`config.mk`:
```
export PLATFORM = ihp-sg13g2
export DESIGN_NAME = ram_sp_clr_flat
export DESIGN_NICKNAME = d
export VERILOG_FILES = /design/src/rtl/ram_sp_clr_if.sv /design/src/rtl/ram_sp_clr.sv /design/src/flat_wrapper.sv
export SDC_FILE = /design/constraint.sdc
export NUM_CORES = 1
export LEC_CHECK = 0
export BUFFER_PORTS_ARGS = -buffer_cell sg13g2_buf_4
export CORE_ASPECT_RATIO = 1.4
export CORE_UTILIZATION = 40
export DETAILED_ROUTE_END_ITERATION = 10
export SKIP_CTS_REPAIR_TIMING = 1
export SYNTH_ARGS = -nofsm -noshare
export SYNTH_HDL_FRONTEND = slang
export SYNTH_SLANG_ARGS = --single-unit
```
`constraint.sdc`:
```
create_clock -name clk -period 0.9 [get_ports clk]
set_input_delay 0.18 -clock clk [delete_from_list [all_inputs] [get_ports clk]]
set_output_delay 0.18 -clock clk [all_outputs]
set_load 0.02 [all_outputs]
```
`src/rtl/ram_sp_clr_if.sv`:
```
// Access bus for ram_sp_clr: write port, read port, clear request and status.
// master drives requests, slave is the RAM.
interface ram_sp_clr_if #(
    parameter int DATA_W = 8,
    parameter int ADDR_W = 2
);
    logic              wr_en;
    logic [ADDR_W-1:0] wr_addr;
    logic [DATA_W-1:0] data_in;
    logic              rd_en;
    logic [ADDR_W-1:0] rd_addr;
    logic              clr_req;
    logic [DATA_W-1:0] data_out;
    logic              rd_valid;
    logic              ready;
    logic              access_drop;

    modport master (
        output wr_en, wr_addr, data_in, rd_en, rd_addr, clr_req,
        input  data_out, rd_valid, ready, access_drop
    );

    modport slave (
        input  wr_en, wr_addr, data_in, rd_en, rd_addr, clr_req,
        output data_out, rd_valid, ready, access_drop
    );
endinterface

```
`src/rtl/ram_sp_clr.sv`:
```
// Simple-dual-port synchronous RAM with registered read, selectable
// read-during-write behaviour and a sequencer that zeroes the array.
module ram_sp_clr #(
    parameter int DATA_W    = 8,
    parameter int ADDR_W    = 2,
    parameter int READ_MODE = 0
) (
    input  logic        clk,
    input  logic        rst_n,
    ram_sp_clr_if.slave bus
);
    localparam int DEPTH = 1 << ADDR_W;

    localparam logic [0:0] S_CLEAR = 1'b0;
    localparam logic [0:0] S_READY = 1'b1;

    logic [0:0]        r_state;
    logic [ADDR_W-1:0] r_clr_cnt;
    logic [DATA_W-1:0] r_mem [DEPTH];
    logic [DATA_W-1:0] r_data_out;
    logic              r_rd_valid;
    logic              r_access_drop;

    logic              w_access;
    logic              w_accept;
    logic              w_rd_go;
    logic              w_collide;
    logic [DATA_W-1:0] w_rd_data;
    logic              w_mem_we;
    logic [ADDR_W-1:0] w_mem_addr;
    logic [DATA_W-1:0] w_mem_din;

    // Accesses only land in READY and only when no clear is requested on the same edge.
    assign w_access  = bus.wr_en | bus.rd_en;
    assign w_accept  = (r_state == S_READY) & ~bus.clr_req;
    assign w_rd_go   = w_accept & bus.rd_en;
    assign w_collide = bus.wr_en & (bus.wr_addr == bus.rd_addr);
    assign w_rd_data = (READ_MODE != 0 && w_collide) ? bus.data_in : r_mem[bus.rd_addr];

    // The clear sequencer shares the single write port with user writes.
    assign w_mem_we   = (r_state == S_CLEAR) | (w_accept & bus.wr_en);
    assign w_mem_addr = (r_state == S_CLEAR) ? r_clr_cnt : bus.wr_addr;
    assign w_mem_din  = (r_state == S_CLEAR) ? '0 : bus.data_in;

    always_ff @(posedge clk) begin
        if (w_mem_we)
            r_mem[w_mem_addr] <= w_mem_din;
    end

    always_ff @(posedge clk or negedge rst_n) begin
        if (!rst_n) begin
            r_state       <= S_CLEAR;
            r_clr_cnt     <= '0;
            r_data_out    <= '0;
            r_rd_valid    <= 1'b0;
            r_access_drop <= 1'b0;
        end else begin
            r_rd_valid    <= w_rd_go;
            r_access_drop <= w_access & ~w_accept;
            if (w_rd_go)
                r_data_out <= w_rd_data;
            case (r_state)
                S_CLEAR: begin
                    r_clr_cnt <= r_clr_cnt + 1'b1;
                    if (&r_clr_cnt)
                        r_state <= S_READY;
                end
                default: begin
                    if (bus.clr_req) begin
                        r_state   <= S_CLEAR;
                        r_clr_cnt <= '0;
                    end
                end
            endcase
        end
    end

    assign bus.data_out    = r_data_out;
    assign bus.rd_valid    = r_rd_valid;
    assign bus.ready       = (r_state == S_READY);
    assign bus.access_drop = r_access_drop;
endmodule

```
`src/flat_wrapper.sv`:
```
// flat-port wrapper written by rule: the top's interface ports become plain ports
module ram_sp_clr_flat 
#(
    parameter int DATA_W    = 8,
    parameter int ADDR_W    = 2,
    parameter int READ_MODE = 0
)
  (clk, rst_n, bus_wr_en, bus_wr_addr, bus_data_in, bus_rd_en, bus_rd_addr, bus_clr_req, bus_data_out, bus_rd_valid, bus_ready, bus_access_drop);
  ram_sp_clr_if #(.DATA_W(DATA_W), .ADDR_W(ADDR_W)) bus_i ();
  input  logic clk;
  input  logic rst_n;
  input wire logic [$bits(bus_i.wr_en)-1:0] bus_wr_en;
  input wire logic [$bits(bus_i.wr_addr)-1:0] bus_wr_addr;
  input wire logic [$bits(bus_i.data_in)-1:0] bus_data_in;
  input wire logic [$bits(bus_i.rd_en)-1:0] bus_rd_en;
  input wire logic [$bits(bus_i.rd_addr)-1:0] bus_rd_addr;
  input wire logic [$bits(bus_i.clr_req)-1:0] bus_clr_req;
  output wire logic [$bits(bus_i.data_out)-1:0] bus_data_out;
  output wire logic [$bits(bus_i.rd_valid)-1:0] bus_rd_valid;
  output wire logic [$bits(bus_i.ready)-1:0] bus_ready;
  output wire logic [$bits(bus_i.access_drop)-1:0] bus_access_drop;
  assign bus_i.wr_en = bus_wr_en;
  assign bus_i.wr_addr = bus_wr_addr;
  assign bus_i.data_in = bus_data_in;
  assign bus_i.rd_en = bus_rd_en;
  assign bus_i.rd_addr = bus_rd_addr;
  assign bus_i.clr_req = bus_clr_req;
  assign bus_data_out = bus_i.data_out;
  assign bus_rd_valid = bus_i.rd_valid;
  assign bus_ready = bus_i.ready;
  assign bus_access_drop = bus_i.access_drop;
  ram_sp_clr #(.DATA_W(DATA_W), .ADDR_W(ADDR_W), .READ_MODE(READ_MODE)) u_core (.clk(clk), .rst_n(rst_n), .bus(bus_i));
endmodule
```
`ihp-sg13g2_excerpts/config.mk`:
```
# Excerpt of ihp-sg13g2/config.mk
# A value set with ?= is a default, which the design's own settings replace.
export DONT_USE_CELLS += \
sg13g2_lgcp_1 \
sg13g2_sighold \
sg13g2_slgcp_1 \
sg13g2_dfrbp_2
export IO_PLACER_V ?= Metal2
export IO_PLACER_H ?= Metal3
export CORE_MARGIN ?= 17.5
export PLACE_DENSITY ?= 0.65
export MIN_ROUTING_LAYER    ?= Metal2
export MAX_ROUTING_LAYER    ?= Metal5
```
`ihp-sg13g2_excerpts/tech.lef`:
```
# Excerpt of ihp-sg13g2/lef/sg13g2_tech.lef
LAYER Metal2
  TYPE ROUTING ;
  DIRECTION VERTICAL ;
  PITCH 0.48 ;
  WIDTH 0.20 ;
END Metal2
LAYER Metal3
  TYPE ROUTING ;
  DIRECTION HORIZONTAL ;
  PITCH 0.42 ;
  WIDTH 0.20 ;
END Metal3
LAYER Metal4
  TYPE ROUTING ;
  DIRECTION VERTICAL ;
  PITCH 0.48 ;
  WIDTH 0.20 ;
END Metal4
LAYER Metal5
  TYPE ROUTING ;
  DIRECTION HORIZONTAL ;
  PITCH 0.42 ;
  WIDTH 0.20 ;
END Metal5
# Excerpt of ihp-sg13g2/lef/sg13g2_stdcell.lef
SITE CoreSite
  CLASS CORE ;
  SIZE 0.48 BY 3.78 ;
END CoreSite
```
`ihp-sg13g2_excerpts/setRC.tcl`:
```
# Excerpt of ihp-sg13g2/setRC.tcl
# Resistance in kohm and capacitance in pF, per um of wire. Final timing uses extracted values instead.
set_layer_rc -layer Metal2 -resistance 2.53519E-03 -capacitance 1.69121E-04
set_layer_rc -layer Metal3 -resistance 1.54329E-03 -capacitance 1.82832E-04
set_layer_rc -layer Metal4 -resistance 6.31424E-04 -capacitance 1.66454E-04
set_layer_rc -layer Metal5 -resistance 6.84051E-04 -capacitance 8.57431E-05
set_wire_rc -signal -resistance 2.07259E-03 -capacitance 1.73072E-04
set_wire_rc -clock -resistance 2.48603E-03 -capacitance 1.44812E-04
```
`ihp-sg13g2_excerpts/cells.lib`:
```
/* An excerpt, not the whole library; the values are those that the flow read. It holds, for a
   selection of cell families, the type with the most instances after synthesis (run 1). It also
   covers part of the worst setup path after layout (run 1). Some of that path's arcs have their
   delay table, in full. Of an arc's conditions, only those that set its delay on the path are kept.
   Everything else is left out. */
/* ihp-sg13g2/lib/sg13g2_stdcell_typ_1p20V_25C.lib */
library (sg13g2_stdcell_typ_1p20V_25C) {
  delay_model : table_lookup;
  capacitive_load_unit (1,pf);
  leakage_power_unit : "1pW";
  time_unit : "1ns";
  voltage_unit : "1V";
  input_threshold_pct_fall : 50;
  input_threshold_pct_rise : 50;
  nom_temperature : 25;
  nom_voltage : 1.2;
  output_threshold_pct_fall : 50;
  output_threshold_pct_rise : 50;
  slew_lower_threshold_pct_fall : 20;
  slew_lower_threshold_pct_rise : 20;
  slew_upper_threshold_pct_fall : 80;
  slew_upper_threshold_pct_rise : 80;
  operating_conditions (sg13g2_stdcell_typ_1p20V_25C) {
    process : 1;
    temperature : 25;
    voltage : 1.2;
  }
  lu_table_template (TIMING_DELAY_7x7ds1) {
    variable_1 : input_net_transition;
    variable_2 : total_output_net_capacitance;
  }
  cell (sg13g2_a221oi_1) {
    area : 14.5152;
    cell_leakage_power : 157.856;
    pin (Y) {
      direction : "output";
      function : "!((A1*A2)+(B1*B2)+C1)";
      timing () {
        related_pin : "B1";
        timing_sense : negative_unate;
        timing_type : combinational;
        when : "(A1 * !A2 * B2 * !C1)";
        cell_fall (TIMING_DELAY_7x7ds1) {
          index_1 ("0.0186, 0.0966, 0.174, 0.3294, 0.6408, 1.263, 2.5074");
          index_2 ("0.001, 0.0234, 0.039, 0.0648, 0.108, 0.18, 0.3");
          values ( \
            "0.0456987, 0.140543, 0.204977, 0.311165, 0.488858, 0.783945, 1.27583", \
            "0.0772352, 0.182867, 0.247744, 0.354006, 0.531577, 0.826971, 1.31864", \
            "0.0973099, 0.22022, 0.288454, 0.39594, 0.573366, 0.868583, 1.36089", \
            "0.125271, 0.279726, 0.35872, 0.474954, 0.656384, 0.951571, 1.4426", \
            "0.164035, 0.369101, 0.468489, 0.607673, 0.810948, 1.11896, 1.61198", \
            "0.214233, 0.495308, 0.626451, 0.807252, 1.05676, 1.41303, 1.94152", \
            "0.276867, 0.662791, 0.844992, 1.08689, 1.41815, 1.86809, 2.49803" \
          );
        }
      }
    }
    pin (A1) {
      direction : "input";
      capacitance : 0.00296655;
    }
    pin (A2) {
      direction : "input";
      capacitance : 0.00300247;
    }
    pin (B1) {
      direction : "input";
      capacitance : 0.00292453;
    }
    pin (B2) {
      direction : "input";
      capacitance : 0.00302059;
    }
    pin (C1) {
      direction : "input";
      capacitance : 0.0028559;
    }
  }
  cell (sg13g2_buf_2) {
    area : 9.072;
    pin (X) {
      direction : "output";
      function : "A";
      timing () {
        related_pin : "A";
        timing_sense : positive_unate;
        timing_type : combinational;
        cell_rise (TIMING_DELAY_7x7ds1) {
          index_1 ("0.0186, 0.0966, 0.174, 0.3294, 0.6408, 1.263, 2.5074");
          index_2 ("0.001, 0.0468, 0.078, 0.1296, 0.216, 0.36, 0.6");
          values ( \
            "0.0560683, 0.126202, 0.169967, 0.241918, 0.362315, 0.562233, 0.895548", \
            "0.0935084, 0.164723, 0.20844, 0.280341, 0.400506, 0.601202, 0.934418", \
            "0.117733, 0.190429, 0.234213, 0.306203, 0.42641, 0.626761, 0.960431", \
            "0.152792, 0.229717, 0.272788, 0.344359, 0.46425, 0.664215, 0.997503", \
            "0.200937, 0.287749, 0.330368, 0.401223, 0.520785, 0.719891, 1.05289", \
            "0.26609, 0.368462, 0.411913, 0.48229, 0.601108, 0.800279, 1.13212", \
            "0.354724, 0.48041, 0.528316, 0.600564, 0.719995, 0.917843, 1.24889" \
          );
        }
      }
    }
    pin (A) {
      direction : "input";
      capacitance : 0.00261926;
    }
  }
  cell (sg13g2_dfrbpq_1) {
    area : 48.9888;
    cell_leakage_power : 510.516;
    pin (Q) {
      direction : "output";
      function : "IQ";
    }
    pin (CLK) {
      direction : "input";
      capacitance : 0.00276968;
    }
    pin (D) {
      direction : "input";
      capacitance : 0.00141962;
    }
    pin (RESET_B) {
      direction : "input";
      capacitance : 0.00508666;
    }
    ff (IQ,IQN) {
      clear : "RESET_B'";
      clocked_on : "CLK";
      next_state : "D";
    }
  }
  cell (sg13g2_inv_1) {
    area : 5.4432;
    cell_leakage_power : 63.0032;
    pin (Y) {
      direction : "output";
      function : "!(A)";
    }
    pin (A) {
      direction : "input";
      capacitance : 0.00286745;
    }
  }
  cell (sg13g2_nor2_1) {
    area : 7.2576;
    cell_leakage_power : 82.9235;
    pin (Y) {
      direction : "output";
      function : "!(A+B)";
    }
    pin (A) {
      direction : "input";
      capacitance : 0.00304068;
    }
    pin (B) {
      direction : "input";
      capacitance : 0.00291906;
    }
  }
  cell (sg13g2_or3_1) {
    area : 12.7008;
    cell_leakage_power : 121.923;
    pin (X) {
      direction : "output";
      function : "(A+B+C)";
    }
    pin (A) {
      direction : "input";
      capacitance : 0.00259423;
    }
    pin (B) {
      direction : "input";
      capacitance : 0.00252763;
    }
    pin (C) {
      direction : "input";
      capacitance : 0.00240308;
    }
  }
}
```
# --- Use of the excerpt's cells after synthesis (run 1) ---
synth_cell_usage:
  columns: ["cell", "count", "total_area_um2"]
  rows:
  - ["dfrbpq_1", 45, 2204.5]
  - ["inv_1", 35, 190.5]
  - ["nor2_1", 34, 246.8]
  - ["a221oi_1", 32, 464.5]
  - ["or3_1", 32, 406.4]
  - ["buf_2", 7, 63.5]
  - ["other types (17)", 100, 1482.4]
  - ["total", 285, 5058.5]

# --- Worst setup path after layout (run 1), arc by arc ---
# Loads are pin plus wire capacitance. Wire resistance can move a delay away from a plain table lookup.
layout_path_start:
  path_type: "reg2reg"
  launch_clk_at_ns: 0.2344
layout_arcs:
  columns: ["cell", "pins", "edge_in_out", "input_wire_delay_ns", "input_transition_ns", "output_load_pF", "arc_delay_ns"]
  rows:
  - ["dfrbpq_2", "CLK -> Q", "rise -> rise", 0.0000, 0.0532, 0.0238, 0.2197]
  - ["buf_8", "A -> X", "rise -> rise", 0.0002, 0.0599, 0.0239, 0.0848]
  - ["nor2b_2", "B_N -> Y", "rise -> rise", 0.0004, 0.0267, 0.0266, 0.1580]
  - ["buf_2", "A -> X", "rise -> rise", 0.0001, 0.1253, 0.0184, 0.1297]
  - ["a221oi_1", "B1 -> Y", "rise -> fall", 0.0003, 0.0507, 0.0031, 0.0682]
  - ["or3_1", "C -> X", "fall -> fall", 0.0000, 0.0710, 0.0049, 0.1451]
layout_path_end:
  arrival_time_ns: 1.0410
  required_ns: 1.0188
  setup_slack_ns: -0.0222

==> results of run 1 <==
[per-stage QoR]
stage,instance area [sq um],power [uW]
after detailed placement,5860,7430
after floorplan,5290,6590
after CTS,6030,8390
final,6210,8510
after global placement,5860,7360
after global routing,6210,9050
[metal layers]
metal / GRT usage / routed length, microns / vias up
Metal1: - / - / 1230
Metal2: 0.180 / 5640 / 1011
Metal3: 0.0825 / 3620 / 78
Metal4: 0.00194 / 470 / 2
Metal5: 0 / 15 / -
[worst paths after layout]
check / start / endpoint / slack [ns]
setup reg to reg: u_core.bus.ready / u_core.r_mem[0][1] / -0.02
hold / removal: bus_rd_en / u_core.bus.access_drop / 0.12
min in group asynchronous: rst_n / u_core.r_clr_cnt[1] / 0.15
setup / recovery: u_core.bus.ready / u_core.r_mem[0][1] / -0.02
hold reg to reg: u_core.bus.data_out[6] / u_core.bus.data_out[6] / 0.32
max in group asynchronous: rst_n / u_core.bus.data_out[7] / 0.55
[registers in the layout, indices dropped and copies added (netlist names)]
register,count
u_core.bus.data_out,8
u_core.bus.ready,1
u_core.bus.access_drop,1
u_core.bus.rd_valid,1
u_core.r_clr_cnt,2
u_core.r_mem,32
[worst min-delay path: stages]
cell and delay, ns:
sg13g2_buf_4 0.06, sg13g2_nor2_1 0.05, sg13g2_nor2_1 0.03
[kinds of logic (layout without fill, tap and decap cells)]
| kind of cell | after synthesis | after routing | share of synthesized area |
|---|---|---|---|
| XOR/XNOR | 1 | 1 | 0.00287 |
| flip-flops | 45 | 45 | 0.436 |
| AO/OA/AOI/OAI | 34 | 34 | 0.0954 |
| AND/OR/NAND/NOR | 125 | 125 | 0.245 |
| multiplexers | 17 | 17 | 0.0925 |
| buffers and inverters | 62 | 140 | 0.127 |
| other | 1 | 32 | 0.00143 |
[cell usage after synthesis (all sizes together)]
master,n,area share
and2,17,0.030
tiehi,1,0.0014
a221oi,32,0.092
nand3,9,0.016
xnor2,1,0.0029
nand2b,2,0.0047
nor2,34,0.049
nand3b,10,0.025
nand2,2,0.0029
buf,27,0.090
dfrbpq,45,0.44
mux4,8,0.060
o21ai,2,0.0036
mux2,9,0.032
or3,32,0.080
nor3,16,0.029
inv,35,0.038
nor2b,3,0.0075
[power breakdown]
part / total (uW) / switching, uW / internal (uW)
clock network: 935 / 506 / 429
registers: 4390 / 365 / 4020
logic: 3190 / 1430 / 1760
[cell type report]
| cell class | count | area share |
|---|---|---|
| sequential | 45 | 0.355 |
| tie | 32 | 0.0374 |
| clock inverter | 3 | 0.00263 |
| inverter | 35 | 0.0310 |
| timing repair buffer | 89 | 0.187 |
| clock buffer | 13 | 0.0257 |
| multi-input combinational | 177 | 0.362 |
==> metrics.txt, run 1 <==
# TYPE chip_impl_metric gauge
chip_impl_info{name="run_status",value="finished with violations"} 1
chip_impl_info{name="violations_in_the_final_reports",value="setup timing"} 1
chip_impl_metric{name="start_util",unit=""} 0.416
chip_impl_metric{name="maximum_frequency_from_static_timing_analysis",unit="MHz"} 1080
chip_impl_metric{name="detailroute.via_count",unit=""} 2321
chip_impl_metric{name="coreArea",unit="sq um"} 12200
chip_impl_metric{name="dieHeight",unit="microns"} 168
chip_impl_info{name="layout_common_cells",value="sg13g2_buf_4, sg13g2_dfrbpq_1, sg13g2_inv_1"} 1
chip_impl_metric{name="numPlacedInstances",unit=""} 375
chip_impl_metric{name="first_global_vias",unit=""} 2276
chip_impl_metric{name="final_util",unit=""} 0.511
chip_impl_metric{name="clock_tree.htree_level_count",unit=""} 3
chip_impl_metric{name="hpwl",unit="microns"} 7500
chip_impl_metric{name="post-route-period-util",unit=""} 1.02
chip_impl_metric{name="ys_seq_area_frac",unit=""} 0.436
chip_impl_info{name="setup.worst_path.end_class",value="flop"} 1
chip_impl_metric{name="path_depth",unit=""} 5
chip_impl_metric{name="std_cell_rows",unit=""} 34
chip_impl_metric{name="layout.area.seq",unit="sq um"} 2210
chip_impl_metric{name="final_nets",unit=""} 406
chip_impl_metric{name="detail_route.iter0.violations",unit=""} 199
chip_impl_metric{name="finalHoldWorstSlack",unit="ns"} 0.121
chip_impl_info{name="layout_commonest_cell",value="sg13g2_buf_4"} 1
chip_impl_metric{name="cts.clk_slew.worst_paths",unit="ns"} 0.05
chip_impl_metric{name="max_rail_drop_vdd",unit="uV"} 9860
chip_impl_metric{name="clkLatencyLatePin",unit="ns"} 0.24
chip_impl_metric{name="vias_per_cell",unit=""} 5.89
chip_impl_metric{name="numClockSinks",unit=""} 45
chip_impl_metric{name="wl_per_cell",unit="microns"} 24.7
chip_impl_metric{name="setup_viol",unit=""} 16
chip_impl_metric{name="place.gp.congestion",unit=""} 0.460
chip_impl_metric{name="multi_input_gate_area",unit="sq um"} 2250
chip_impl_metric{name="power.density",unit="nW/um^2"} 1370
chip_impl_metric{name="detail_route.wirelength",unit="microns"} 9750
chip_impl_metric{name="drc",unit=""} 0
chip_impl_metric{name="netlist_instances",unit=""} 285
chip_impl_metric{name="tightestPinTransition",unit="ns"} 0.154
chip_impl_metric{name="flip_flop_and_latch_count_after_synthesis",unit=""} 45
chip_impl_metric{name="n_antenna_cell",unit=""} 0
chip_impl_metric{name="cp_max_fo",unit=""} 5
chip_impl_metric{name="synthToLayoutAreaGrowth",unit="%"} 22.8
chip_impl_metric{name="die_area",unit="sq um"} 21900
chip_impl_info{name="cts_tree",value="done"} 1
chip_impl_metric{name="finalClockSkew",unit="ns"} 0.00912
chip_impl_info{name="critical_path_class",value="flop to flop"} 1
chip_impl_metric{name="cp_num_buf_inv",unit=""} 2
chip_impl_metric{name="cts_buffers",unit=""} 9
chip_impl_metric{name="synth.cell_area",unit="sq um"} 5060
chip_impl_metric{name="clock_path_buffers",unit=""} 2
chip_impl_metric{name="groute.usage.overall",unit=""} 0.0626
chip_impl_metric{name="drtAntennaViolNets",unit=""} 0
chip_impl_metric{name="worst_path_largest_cell_delay",unit="ns"} 0.22
chip_impl_metric{name="grt_total_ovfl",unit=""} 0
chip_impl_metric{name="top_level_ports",unit=""} 28
chip_impl_info{name="grt_setup_unrepaired",value="yes"} 1
chip_impl_metric{name="num_tapcells",unit=""} 0
chip_impl_info{name="timing.critical_path.cells",value="buf_8, nor2b_2, buf_2, a221oi_1, or3_1"} 1
chip_impl_metric{name="setup_total_negative_slack",unit="ns"} -0.205
chip_impl_metric{name="final_cells",unit=""} 394
chip_impl_metric{name="max_slew_margin",unit=""} 0.939
chip_impl_metric{name="worst_r2r_path_depth",unit=""} 5
chip_impl_metric{name="period_minus_slack",unit="ns"} 0.922
chip_impl_info{name="ctsRootBufferMaster",value="sg13g2_buf_4"} 1
chip_impl_metric{name="drv_fanout",unit=""} 0
chip_impl_metric{name="die_w",unit="microns"} 130
chip_impl_metric{name="power_leakage",unit="uW"} 0.410
chip_impl_metric{name="share_of_layout_cells_above_drive_strength_1",unit=""} 0.218
chip_impl_metric{name="cp_data_arrival_time",unit="ns"} 1.04
chip_impl_metric{name="max_cap_violation_count",unit=""} 0
chip_impl_metric{name="post_synth_num_cell_types",unit=""} 23
chip_impl_metric{name="grt_start_max_net_pins",unit=""} 9
chip_impl_metric{name="avgSynthCellArea",unit="sq um"} 17.7
chip_impl_metric{name="pre_cts_slack",unit="ns"} -0.0475
chip_impl_metric{name="yosys_warnings",unit=""} 1
chip_impl_metric{name="finalWorstSetupSlack",unit="ns"} -0.0222
chip_impl_metric{name="buffer_ports.inserted",unit=""} 27
chip_impl_metric{name="timing.hold.worst_path_depth",unit=""} 3
chip_impl_metric{name="slew_violations",unit=""} 0
chip_impl_metric{name="grt_antenna_before_repair",unit=""} 0
chip_impl_info{name="crit_path_top_delay_cell",value="sg13g2_dfrbpq_2"} 1
chip_impl_info{name="crit_path_start_kind",value="flop"} 1
chip_impl_metric{name="final.fill_count",unit=""} 686
chip_impl_info{name="critical_path.top_delay_family",value="simple AND/OR/NAND/NOR gates"} 1
chip_impl_metric{name="worstPathRequired",unit="ns"} 1.02
chip_impl_metric{name="firstDrtPassIters",unit=""} 4
chip_impl_metric{name="hold_viol",unit=""} 0
chip_impl_metric{name="grt_pass1_wl",unit="microns"} 15200
chip_impl_info{name="min-delay-path-class",value="primary input to flop"} 1
No activity file was read; power rests on OpenSTA's default activity.
==> inputs of run 2 (changes only) <==
--- a/config.mk
+++ b/config.mk
@@ -6,6 +6,7 @@
 export NUM_CORES = 1
 export LEC_CHECK = 0
 export BUFFER_PORTS_ARGS = -buffer_cell sg13g2_buf_4
+export CAP_MARGIN = 25
 export CORE_ASPECT_RATIO = 1.4
 export CORE_UTILIZATION = 40
 export DETAILED_ROUTE_END_ITERATION = 10
==> constraint.sdc (replaced) <==
create_clock -name clk -period 0.9 [get_ports clk]
set_input_delay 0 -clock clk [delete_from_list [all_inputs] [get_ports clk]]
set_output_delay 0 -clock clk [all_outputs]
set_load 0.02 [all_outputs]
==> run 2 against run 1 <==
The flow still finishes with violations (setup timing). First-iteration DRC count down 24%. Power up 4.0%. Routed wire length down 0.78%. Die area unchanged. Cell count down 0.76%. Critical path depth unchanged. Core utilization up 0.36 points. Combinational power up 11%. Fmax down 0.94%.
==> metrics.txt, run 2 (same netlist as run 1, synthesis figures left out) <==
# TYPE chip_impl_metric gauge
chip_impl_info{name="min-delay-path-class",value="primary input to flop"} 1
chip_impl_metric{name="dpl_cell_area",unit="sq um"} 5820
chip_impl_info{name="worst_r2r_endpoint",value="u_core.r_mem[0][3]"} 1
chip_impl_info{name="crit_path_start_kind",value="flop"} 1
chip_impl_metric{name="wl_per_cell",unit="microns"} 24.7
chip_impl_info{name="grt_setup_unrepaired",value="yes"} 1
chip_impl_metric{name="final_util",unit=""} 0.515
chip_impl_metric{name="maximum_frequency_from_static_timing_analysis",unit="MHz"} 1070
chip_impl_metric{name="drtAntennaViolNets",unit=""} 0
chip_impl_metric{name="max_cap_violation_count",unit=""} 0
chip_impl_info{name="timing.critical_path.cells",value="buf_8, buf_2, nand3b_1, nor3_1, or3_1"} 1
chip_impl_metric{name="largest_reg_flops",unit=""} 32
chip_impl_metric{name="num_tapcells",unit=""} 0
chip_impl_metric{name="detail_route.iter0.violations",unit=""} 151
chip_impl_metric{name="vias_per_cell",unit=""} 6.02
chip_impl_info{name="largest_register_by_flop_count",value="u_core.r_mem"} 1
chip_impl_metric{name="clock_tree.htree_level_count",unit=""} 3
chip_impl_metric{name="hpwl",unit="microns"} 7560
chip_impl_info{name="layout_common_cells",value="sg13g2_dfrbpq_1, sg13g2_buf_4, sg13g2_inv_1"} 1
chip_impl_metric{name="start_util",unit=""} 0.416
chip_impl_info{name="violations_in_the_final_reports",value="setup timing"} 1
chip_impl_metric{name="drc",unit=""} 0
chip_impl_info{name="crit_path_top_delay_cell",value="sg13g2_dfrbpq_2"} 1
chip_impl_metric{name="numClockSinks",unit=""} 45
chip_impl_metric{name="dieHeight",unit="microns"} 168
chip_impl_metric{name="top_level_ports",unit=""} 28
chip_impl_metric{name="slew_violations",unit=""} 0
chip_impl_metric{name="place.gp.congestion",unit=""} 0.458
chip_impl_metric{name="cp_max_fo",unit=""} 6
chip_impl_metric{name="routed-wl-metal3",unit="microns"} 3590
chip_impl_metric{name="grt_total_ovfl",unit=""} 0
chip_impl_metric{name="die_w",unit="microns"} 130
chip_impl_metric{name="worst_r2r_path_depth",unit=""} 5
chip_impl_info{name="layout_commonest_cell",value="sg13g2_dfrbpq_1"} 1
chip_impl_metric{name="clkLatencyLatePin",unit="ns"} 0.24
chip_impl_metric{name="first_global_vias",unit=""} 2306
chip_impl_metric{name="detailroute.wirelength.metal4",unit="microns"} 304
chip_impl_metric{name="power.density",unit="nW/um^2"} 1420
chip_impl_metric{name="cts.clk_slew.worst_paths",unit="ns"} 0.05
chip_impl_metric{name="cts_buffers",unit=""} 9
chip_impl_metric{name="period_minus_slack",unit="ns"} 0.931
chip_impl_metric{name="grt_start_max_net_pins",unit=""} 9
chip_impl_metric{name="groute.usage.overall",unit=""} 0.0632
chip_impl_metric{name="power_leakage",unit="uW"} 0.405
chip_impl_metric{name="drv_fanout",unit=""} 0
chip_impl_metric{name="max_rail_drop_vdd",unit="uV"} 10700
chip_impl_metric{name="synthToLayoutAreaGrowth",unit="%"} 23.7
chip_impl_metric{name="post-route-period-util",unit=""} 1.03
chip_impl_metric{name="wl_metal2",unit="microns"} 5780
chip_impl_metric{name="tightestPinTransition",unit="ns"} 0.204
chip_impl_metric{name="max_slew_margin",unit=""} 0.919
chip_impl_info{name="hold_path_start",value="bus_clr_req"} 1
chip_impl_info{name="setup.worst_path.end_class",value="flop"} 1
chip_impl_info{name="run_status",value="finished with violations"} 1
chip_impl_metric{name="cp_data_arrival_time",unit="ns"} 1.05
chip_impl_info{name="whs_endpoint",value="u_core.r_clr_cnt[0]"} 1
chip_impl_metric{name="n_antenna_cell",unit=""} 0
chip_impl_metric{name="grt_antenna_before_repair",unit=""} 0
chip_impl_metric{name="setup_viol",unit=""} 14
chip_impl_metric{name="worstPathRequired",unit="ns"} 1.02
chip_impl_metric{name="worst_path_largest_cell_delay",unit="ns"} 0.22
chip_impl_metric{name="regToRegSetupSlack",unit="ns"} -0.03
chip_impl_metric{name="std_cell_rows",unit=""} 34
chip_impl_metric{name="detail_route.wirelength",unit="microns"} 9670
chip_impl_metric{name="detailroute.via_count",unit=""} 2353
chip_impl_metric{name="share_of_layout_cells_above_drive_strength_1",unit=""} 0.207
chip_impl_metric{name="finalClockSkew",unit="ns"} 0.0109
chip_impl_metric{name="coreArea",unit="sq um"} 12200
chip_impl_metric{name="finalWorstSetupSlack",unit="ns"} -0.0310
chip_impl_metric{name="die_area",unit="sq um"} 21900
chip_impl_metric{name="clock_path_buffers",unit=""} 2
chip_impl_metric{name="firstDrtPassIters",unit=""} 4
chip_impl_info{name="cts_tree",value="done"} 1
chip_impl_metric{name="buffer_ports.inserted",unit=""} 27
chip_impl_metric{name="final_nets",unit=""} 403
chip_impl_info{name="worstReg2RegStart",value="u_core.bus.ready"} 1
chip_impl_info{name="critical_path_class",value="flop to flop"} 1
chip_impl_metric{name="post_route_cell_area",unit="sq um"} 6260
chip_impl_metric{name="grt_pass1_wl",unit="microns"} 15300
chip_impl_info{name="top_layer",value="Metal4"} 1
chip_impl_info{name="ctsRootBufferMaster",value="sg13g2_buf_4"} 1
chip_impl_metric{name="hold_viol",unit=""} 0
chip_impl_metric{name="timing.hold.worst_path_depth",unit=""} 3
[run 2: power by group]
part / internal [uW] / total, uW / switching [uW]
clock: 428 / 903 / 475
combinational: 2050 / 3540 / 1500
sequential: 4030 / 4410 / 378
total: 6500 / 8850 / 2350
[run 2: worst max path at each step]
stage                     depth (start not counted)              from                  to  slack, ns
after floorplan                                   5  u_core.bus.ready  u_core.r_mem[2][7]    0.00003
after global placement                            6  u_core.bus.ready  u_core.r_mem[2][4]      -0.02
after detailed placement                          6  u_core.bus.ready  u_core.r_mem[1][6]      -0.03
after CTS                                         6  u_core.bus.ready  u_core.r_mem[1][6]      -0.05
after global routing                              5  u_core.bus.ready  u_core.r_mem[0][3]      -0.07
final                                             5  u_core.bus.ready  u_core.r_mem[0][3]      -0.03
[run 2: cell type report]
type,instances,area [sq um]
fillers,708,5900
multi-input cells,177,2220
flip-flops and latches,45,2210
repair buffers,86,1230
tie cells,32,232
inverters,35,198
clock buffers,13,160
clock inverters,3,16.3
[run 2: critical path: cells and delay by family, from the launching register on]
family | cells | cell delay [ns]
buffers and inverters | 2 | 0.20
DFF | 1 | 0.22
and+or+nand+nor | 3 | 0.41
[run 2: per-stage QoR]
| stage | worst slack [ns] | std cells | setup TNS, ns | total power, uW | hold slack [ns] |
|---|---|---|---|---|---|
| floorplan | 0.0000350 | 316 | 0 | 6590 | 0.0970 |
| global placement | -0.0153 | 367 | -0.0830 | 7610 | 0.183 |
| detailed placement | -0.0317 | 367 | -0.103 | 7690 | 0.181 |
| CTS | -0.0519 | 383 | -0.349 | 8590 | -0.0730 |
| global route | -0.0717 | 391 | -1.15 | 9410 | 0.00183 |
| finish | -0.0310 | 391 | -0.150 | 8850 | 0.00503 |
[run 2: routing by layer]
metal | global-route usage | vias up
Metal2 | 0.181 | 1058
Metal5 | 0 | -
Metal3 | 0.0828 | 65
Metal1 | - | 1230
Metal4 | 0.00302 | 0
==> inputs of run 3 (changes only) <==
--- a/config.mk
+++ b/config.mk
@@ -7,9 +7,12 @@
 export LEC_CHECK = 0
 export BUFFER_PORTS_ARGS = -buffer_cell sg13g2_buf_4
 export CAP_MARGIN = 25
+export CELL_PAD_IN_SITES_DETAIL_PLACEMENT = 1
+export CELL_PAD_IN_SITES_GLOBAL_PLACEMENT = 1
 export CORE_ASPECT_RATIO = 1.4
 export CORE_UTILIZATION = 40
 export DETAILED_ROUTE_END_ITERATION = 10
+export PLACE_DENSITY_LB_ADDON = 0.1
 export SKIP_CTS_REPAIR_TIMING = 1
 export SYNTH_ARGS = -nofsm -noshare
 export SYNTH_HDL_FRONTEND = slang
==> run 3 against run 2 <==
Largest power group unchanged. Cell count decreased by 1.3%. Critical endpoint is now u_core.r_mem[0][4]. The run still ends with setup timing unresolved. Power increased by 3.8%. Clock-buffer cell count unchanged. Sequential share of layout area decreased by 0.54 points. First-iteration DRC count decreased by 14%. Critical path type unchanged. Routed wire length increased by 13%.
==> metrics.txt, run 3 (same netlist as run 1, synthesis figures left out) <==
# TYPE chip_impl_metric gauge
chip_impl_metric{name="synthToLayoutAreaGrowth",unit="%"} 25.5
chip_impl_metric{name="n_antenna_cell",unit=""} 0
chip_impl_info{name="hold_path_start",value="bus_clr_req"} 1
chip_impl_metric{name="groute.usage.overall",unit=""} 0.0697
chip_impl_info{name="layout_common_cells",value="sg13g2_dfrbpq_1, sg13g2_buf_4, sg13g2_inv_1"} 1
chip_impl_metric{name="finalClockSkew",unit="ns"} 0.00991
chip_impl_metric{name="buffer_ports.inserted",unit=""} 27
chip_impl_metric{name="hold_viol",unit=""} 0
chip_impl_metric{name="use_metal2",unit=""} 0.195
chip_impl_metric{name="std_cell_rows",unit=""} 34
chip_impl_metric{name="pre_cts_slack",unit="ns"} -0.0667
chip_impl_info{name="worstReg2RegStart",value="u_core.bus.ready"} 1
chip_impl_metric{name="first_global_vias",unit=""} 2490
chip_impl_metric{name="hpwl",unit="microns"} 8250
chip_impl_metric{name="max_cap_violation_count",unit=""} 0
chip_impl_metric{name="grt_total_ovfl",unit=""} 0
chip_impl_info{name="timing.critical_path.cells",value="mux2_2, buf_8, buf_16, and2_1, or3_1"} 1
chip_impl_metric{name="detail_route.wirelength",unit="microns"} 10900
chip_impl_metric{name="slew_violations",unit=""} 0
chip_impl_metric{name="worst_path_largest_cell_delay",unit="ns"} 0.23
chip_impl_metric{name="place.gp.congestion",unit=""} 0.458
chip_impl_metric{name="largest_reg_flops",unit=""} 32
chip_impl_metric{name="max_slew_margin",unit=""} 0.897
chip_impl_info{name="crit_path_top_delay_cell",value="sg13g2_mux2_2"} 1
chip_impl_metric{name="detail_route.iter0.violations",unit=""} 130
chip_impl_metric{name="final_nets",unit=""} 398
chip_impl_metric{name="setup_total_negative_slack",unit="ns"} -0.913
chip_impl_metric{name="max_rail_drop_vdd",unit="uV"} 10800
chip_impl_metric{name="firstDrtPassIters",unit=""} 4
chip_impl_metric{name="vias_per_cell",unit=""} 6.07
chip_impl_info{name="violations_in_the_final_reports",value="setup timing"} 1
chip_impl_metric{name="finalWorstSetupSlack",unit="ns"} -0.0634
chip_impl_info{name="layout_commonest_cell",value="sg13g2_dfrbpq_1"} 1
chip_impl_metric{name="maximum_frequency_from_static_timing_analysis",unit="MHz"} 1040
chip_impl_info{name="critical_path_class",value="flop to flop"} 1
chip_impl_metric{name="period_minus_slack",unit="ns"} 0.963
chip_impl_metric{name="die_area",unit="sq um"} 21900
chip_impl_metric{name="drc",unit=""} 0
chip_impl_info{name="largest_register_by_flop_count",value="u_core.r_mem"} 1
chip_impl_metric{name="post-route-period-util",unit=""} 1.07
chip_impl_metric{name="wl_per_cell",unit="microns"} 28.3
chip_impl_metric{name="cp_data_arrival_time",unit="ns"} 1.08
chip_impl_metric{name="cp_max_fo",unit=""} 8
chip_impl_metric{name="share_of_layout_cells_above_drive_strength_1",unit=""} 0.212
chip_impl_info{name="grt_setup_unrepaired",value="yes"} 1
chip_impl_info{name="cts_tree",value="done"} 1
chip_impl_metric{name="top_level_ports",unit=""} 28
chip_impl_metric{name="grt_start_max_net_pins",unit=""} 9
chip_impl_metric{name="use_metal3",unit=""} 0.0973
chip_impl_metric{name="cts.clk_slew.worst_paths",unit="ns"} 0.05
chip_impl_metric{name="drv_fanout",unit=""} 0
chip_impl_metric{name="clock_path_buffers",unit=""} 2
chip_impl_info{name="setup.worst_path.end_class",value="flop"} 1
chip_impl_metric{name="num_tapcells",unit=""} 0
chip_impl_metric{name="power_leakage",unit="uW"} 0.372
chip_impl_metric{name="detailroute.via_count",unit=""} 2342
chip_impl_metric{name="power.density",unit="nW/um^2"} 1450
chip_impl_info{name="ctsRootBufferMaster",value="sg13g2_buf_4"} 1
chip_impl_metric{name="grt_pass1_wl",unit="microns"} 17000
chip_impl_metric{name="coreArea",unit="sq um"} 12200
chip_impl_info{name="crit_path_start_kind",value="flop"} 1
chip_impl_metric{name="setup_viol",unit=""} 24
chip_impl_metric{name="grt_antenna_before_repair",unit=""} 0
chip_impl_metric{name="cts_buffers",unit=""} 9
chip_impl_metric{name="start_util",unit=""} 0.416
chip_impl_info{name="cp-startpoint",value="u_core.bus.ready"} 1
chip_impl_metric{name="clkLatencyLatePin",unit="ns"} 0.24
chip_impl_metric{name="die_w",unit="microns"} 130
chip_impl_info{name="run_status",value="finished with violations"} 1
chip_impl_metric{name="globalRoutemetal4Util",unit=""} 0.000216
chip_impl_info{name="global_route.peak_usage_layer",value="Metal2"} 1
chip_impl_info{name="min-delay-path-class",value="primary input to flop"} 1
chip_impl_metric{name="dieHeight",unit="microns"} 168
chip_impl_metric{name="worstPathRequired",unit="ns"} 1.01
chip_impl_metric{name="clock_tree.htree_level_count",unit=""} 3
chip_impl_metric{name="drtAntennaViolNets",unit=""} 0
chip_impl_metric{name="numClockSinks",unit=""} 45
chip_impl_metric{name="tightestPinTransition",unit="ns"} 0.258
chip_impl_metric{name="report.power.total",unit="uW"} 9190
run 3: path summary, 6_finish.rpt:
kind | slack (ns) | endpoint | cells past startpoint
max in group asynchronous | 0.35 | u_core.bus.data_out[6] | 3
hold / removal | 0.02 | u_core.r_clr_cnt[0] | 3
setup reg to reg | -0.06 | u_core.r_mem[0][4] | 5
min in group asynchronous | 0.34 | u_core.bus.access_drop | 2
setup / recovery | -0.06 | u_core.r_mem[0][4] | 5
hold reg to reg | 0.32 | u_core.bus.data_out[1] | 1
run 3: metrics by stage:
stage / cell area [sq um] / cells / util / hold slack (ns)
floorplan: 5290 / 316 / - / 0.0970
global placement: 5730 / 362 / 0.472 / 0.180
detailed placement: 5730 / 362 / 0.472 / 0.183
CTS: 5910 / 378 / 0.486 / -0.0703
global route: 6350 / 386 / 0.522 / 0.0200
finish: 6350 / 386 / 0.522 / 0.0196
run 3: layout make-up:
class	instances	area, sq um
Tie cell	32	232
Fill cell	808	5800
Timing Repair Buffer	81	1310
Clock buffer	13	160
Clock inverter	3	16.3
Inverter	35	196
Multi-Input combinational cell	177	2230
Sequential cell	45	2210
run 3: power breakdown:
| part | internal [uW] | switching [uW] |
|---|---|---|
| Combinational | 2270 | 1600 |
| Clock | 428 | 487 |
| Sequential | 4020 | 373 |
run 3: critical path, delay by kind of cell (launching register included):
family	cells	cell delay (ns)
simple gates	2	0.20
flops	1	0.22
mux	1	0.23
buf+inv	2	0.19
run 3: layer usage:
layer   part of all wire  routed length (microns)  up-vias
Metal2              0.56                     6100     1074
Metal1                 -                        -     1212
Metal4             0.037                      408        2
Metal5            0.0026                       28        -
Metal3              0.40                     4390       54
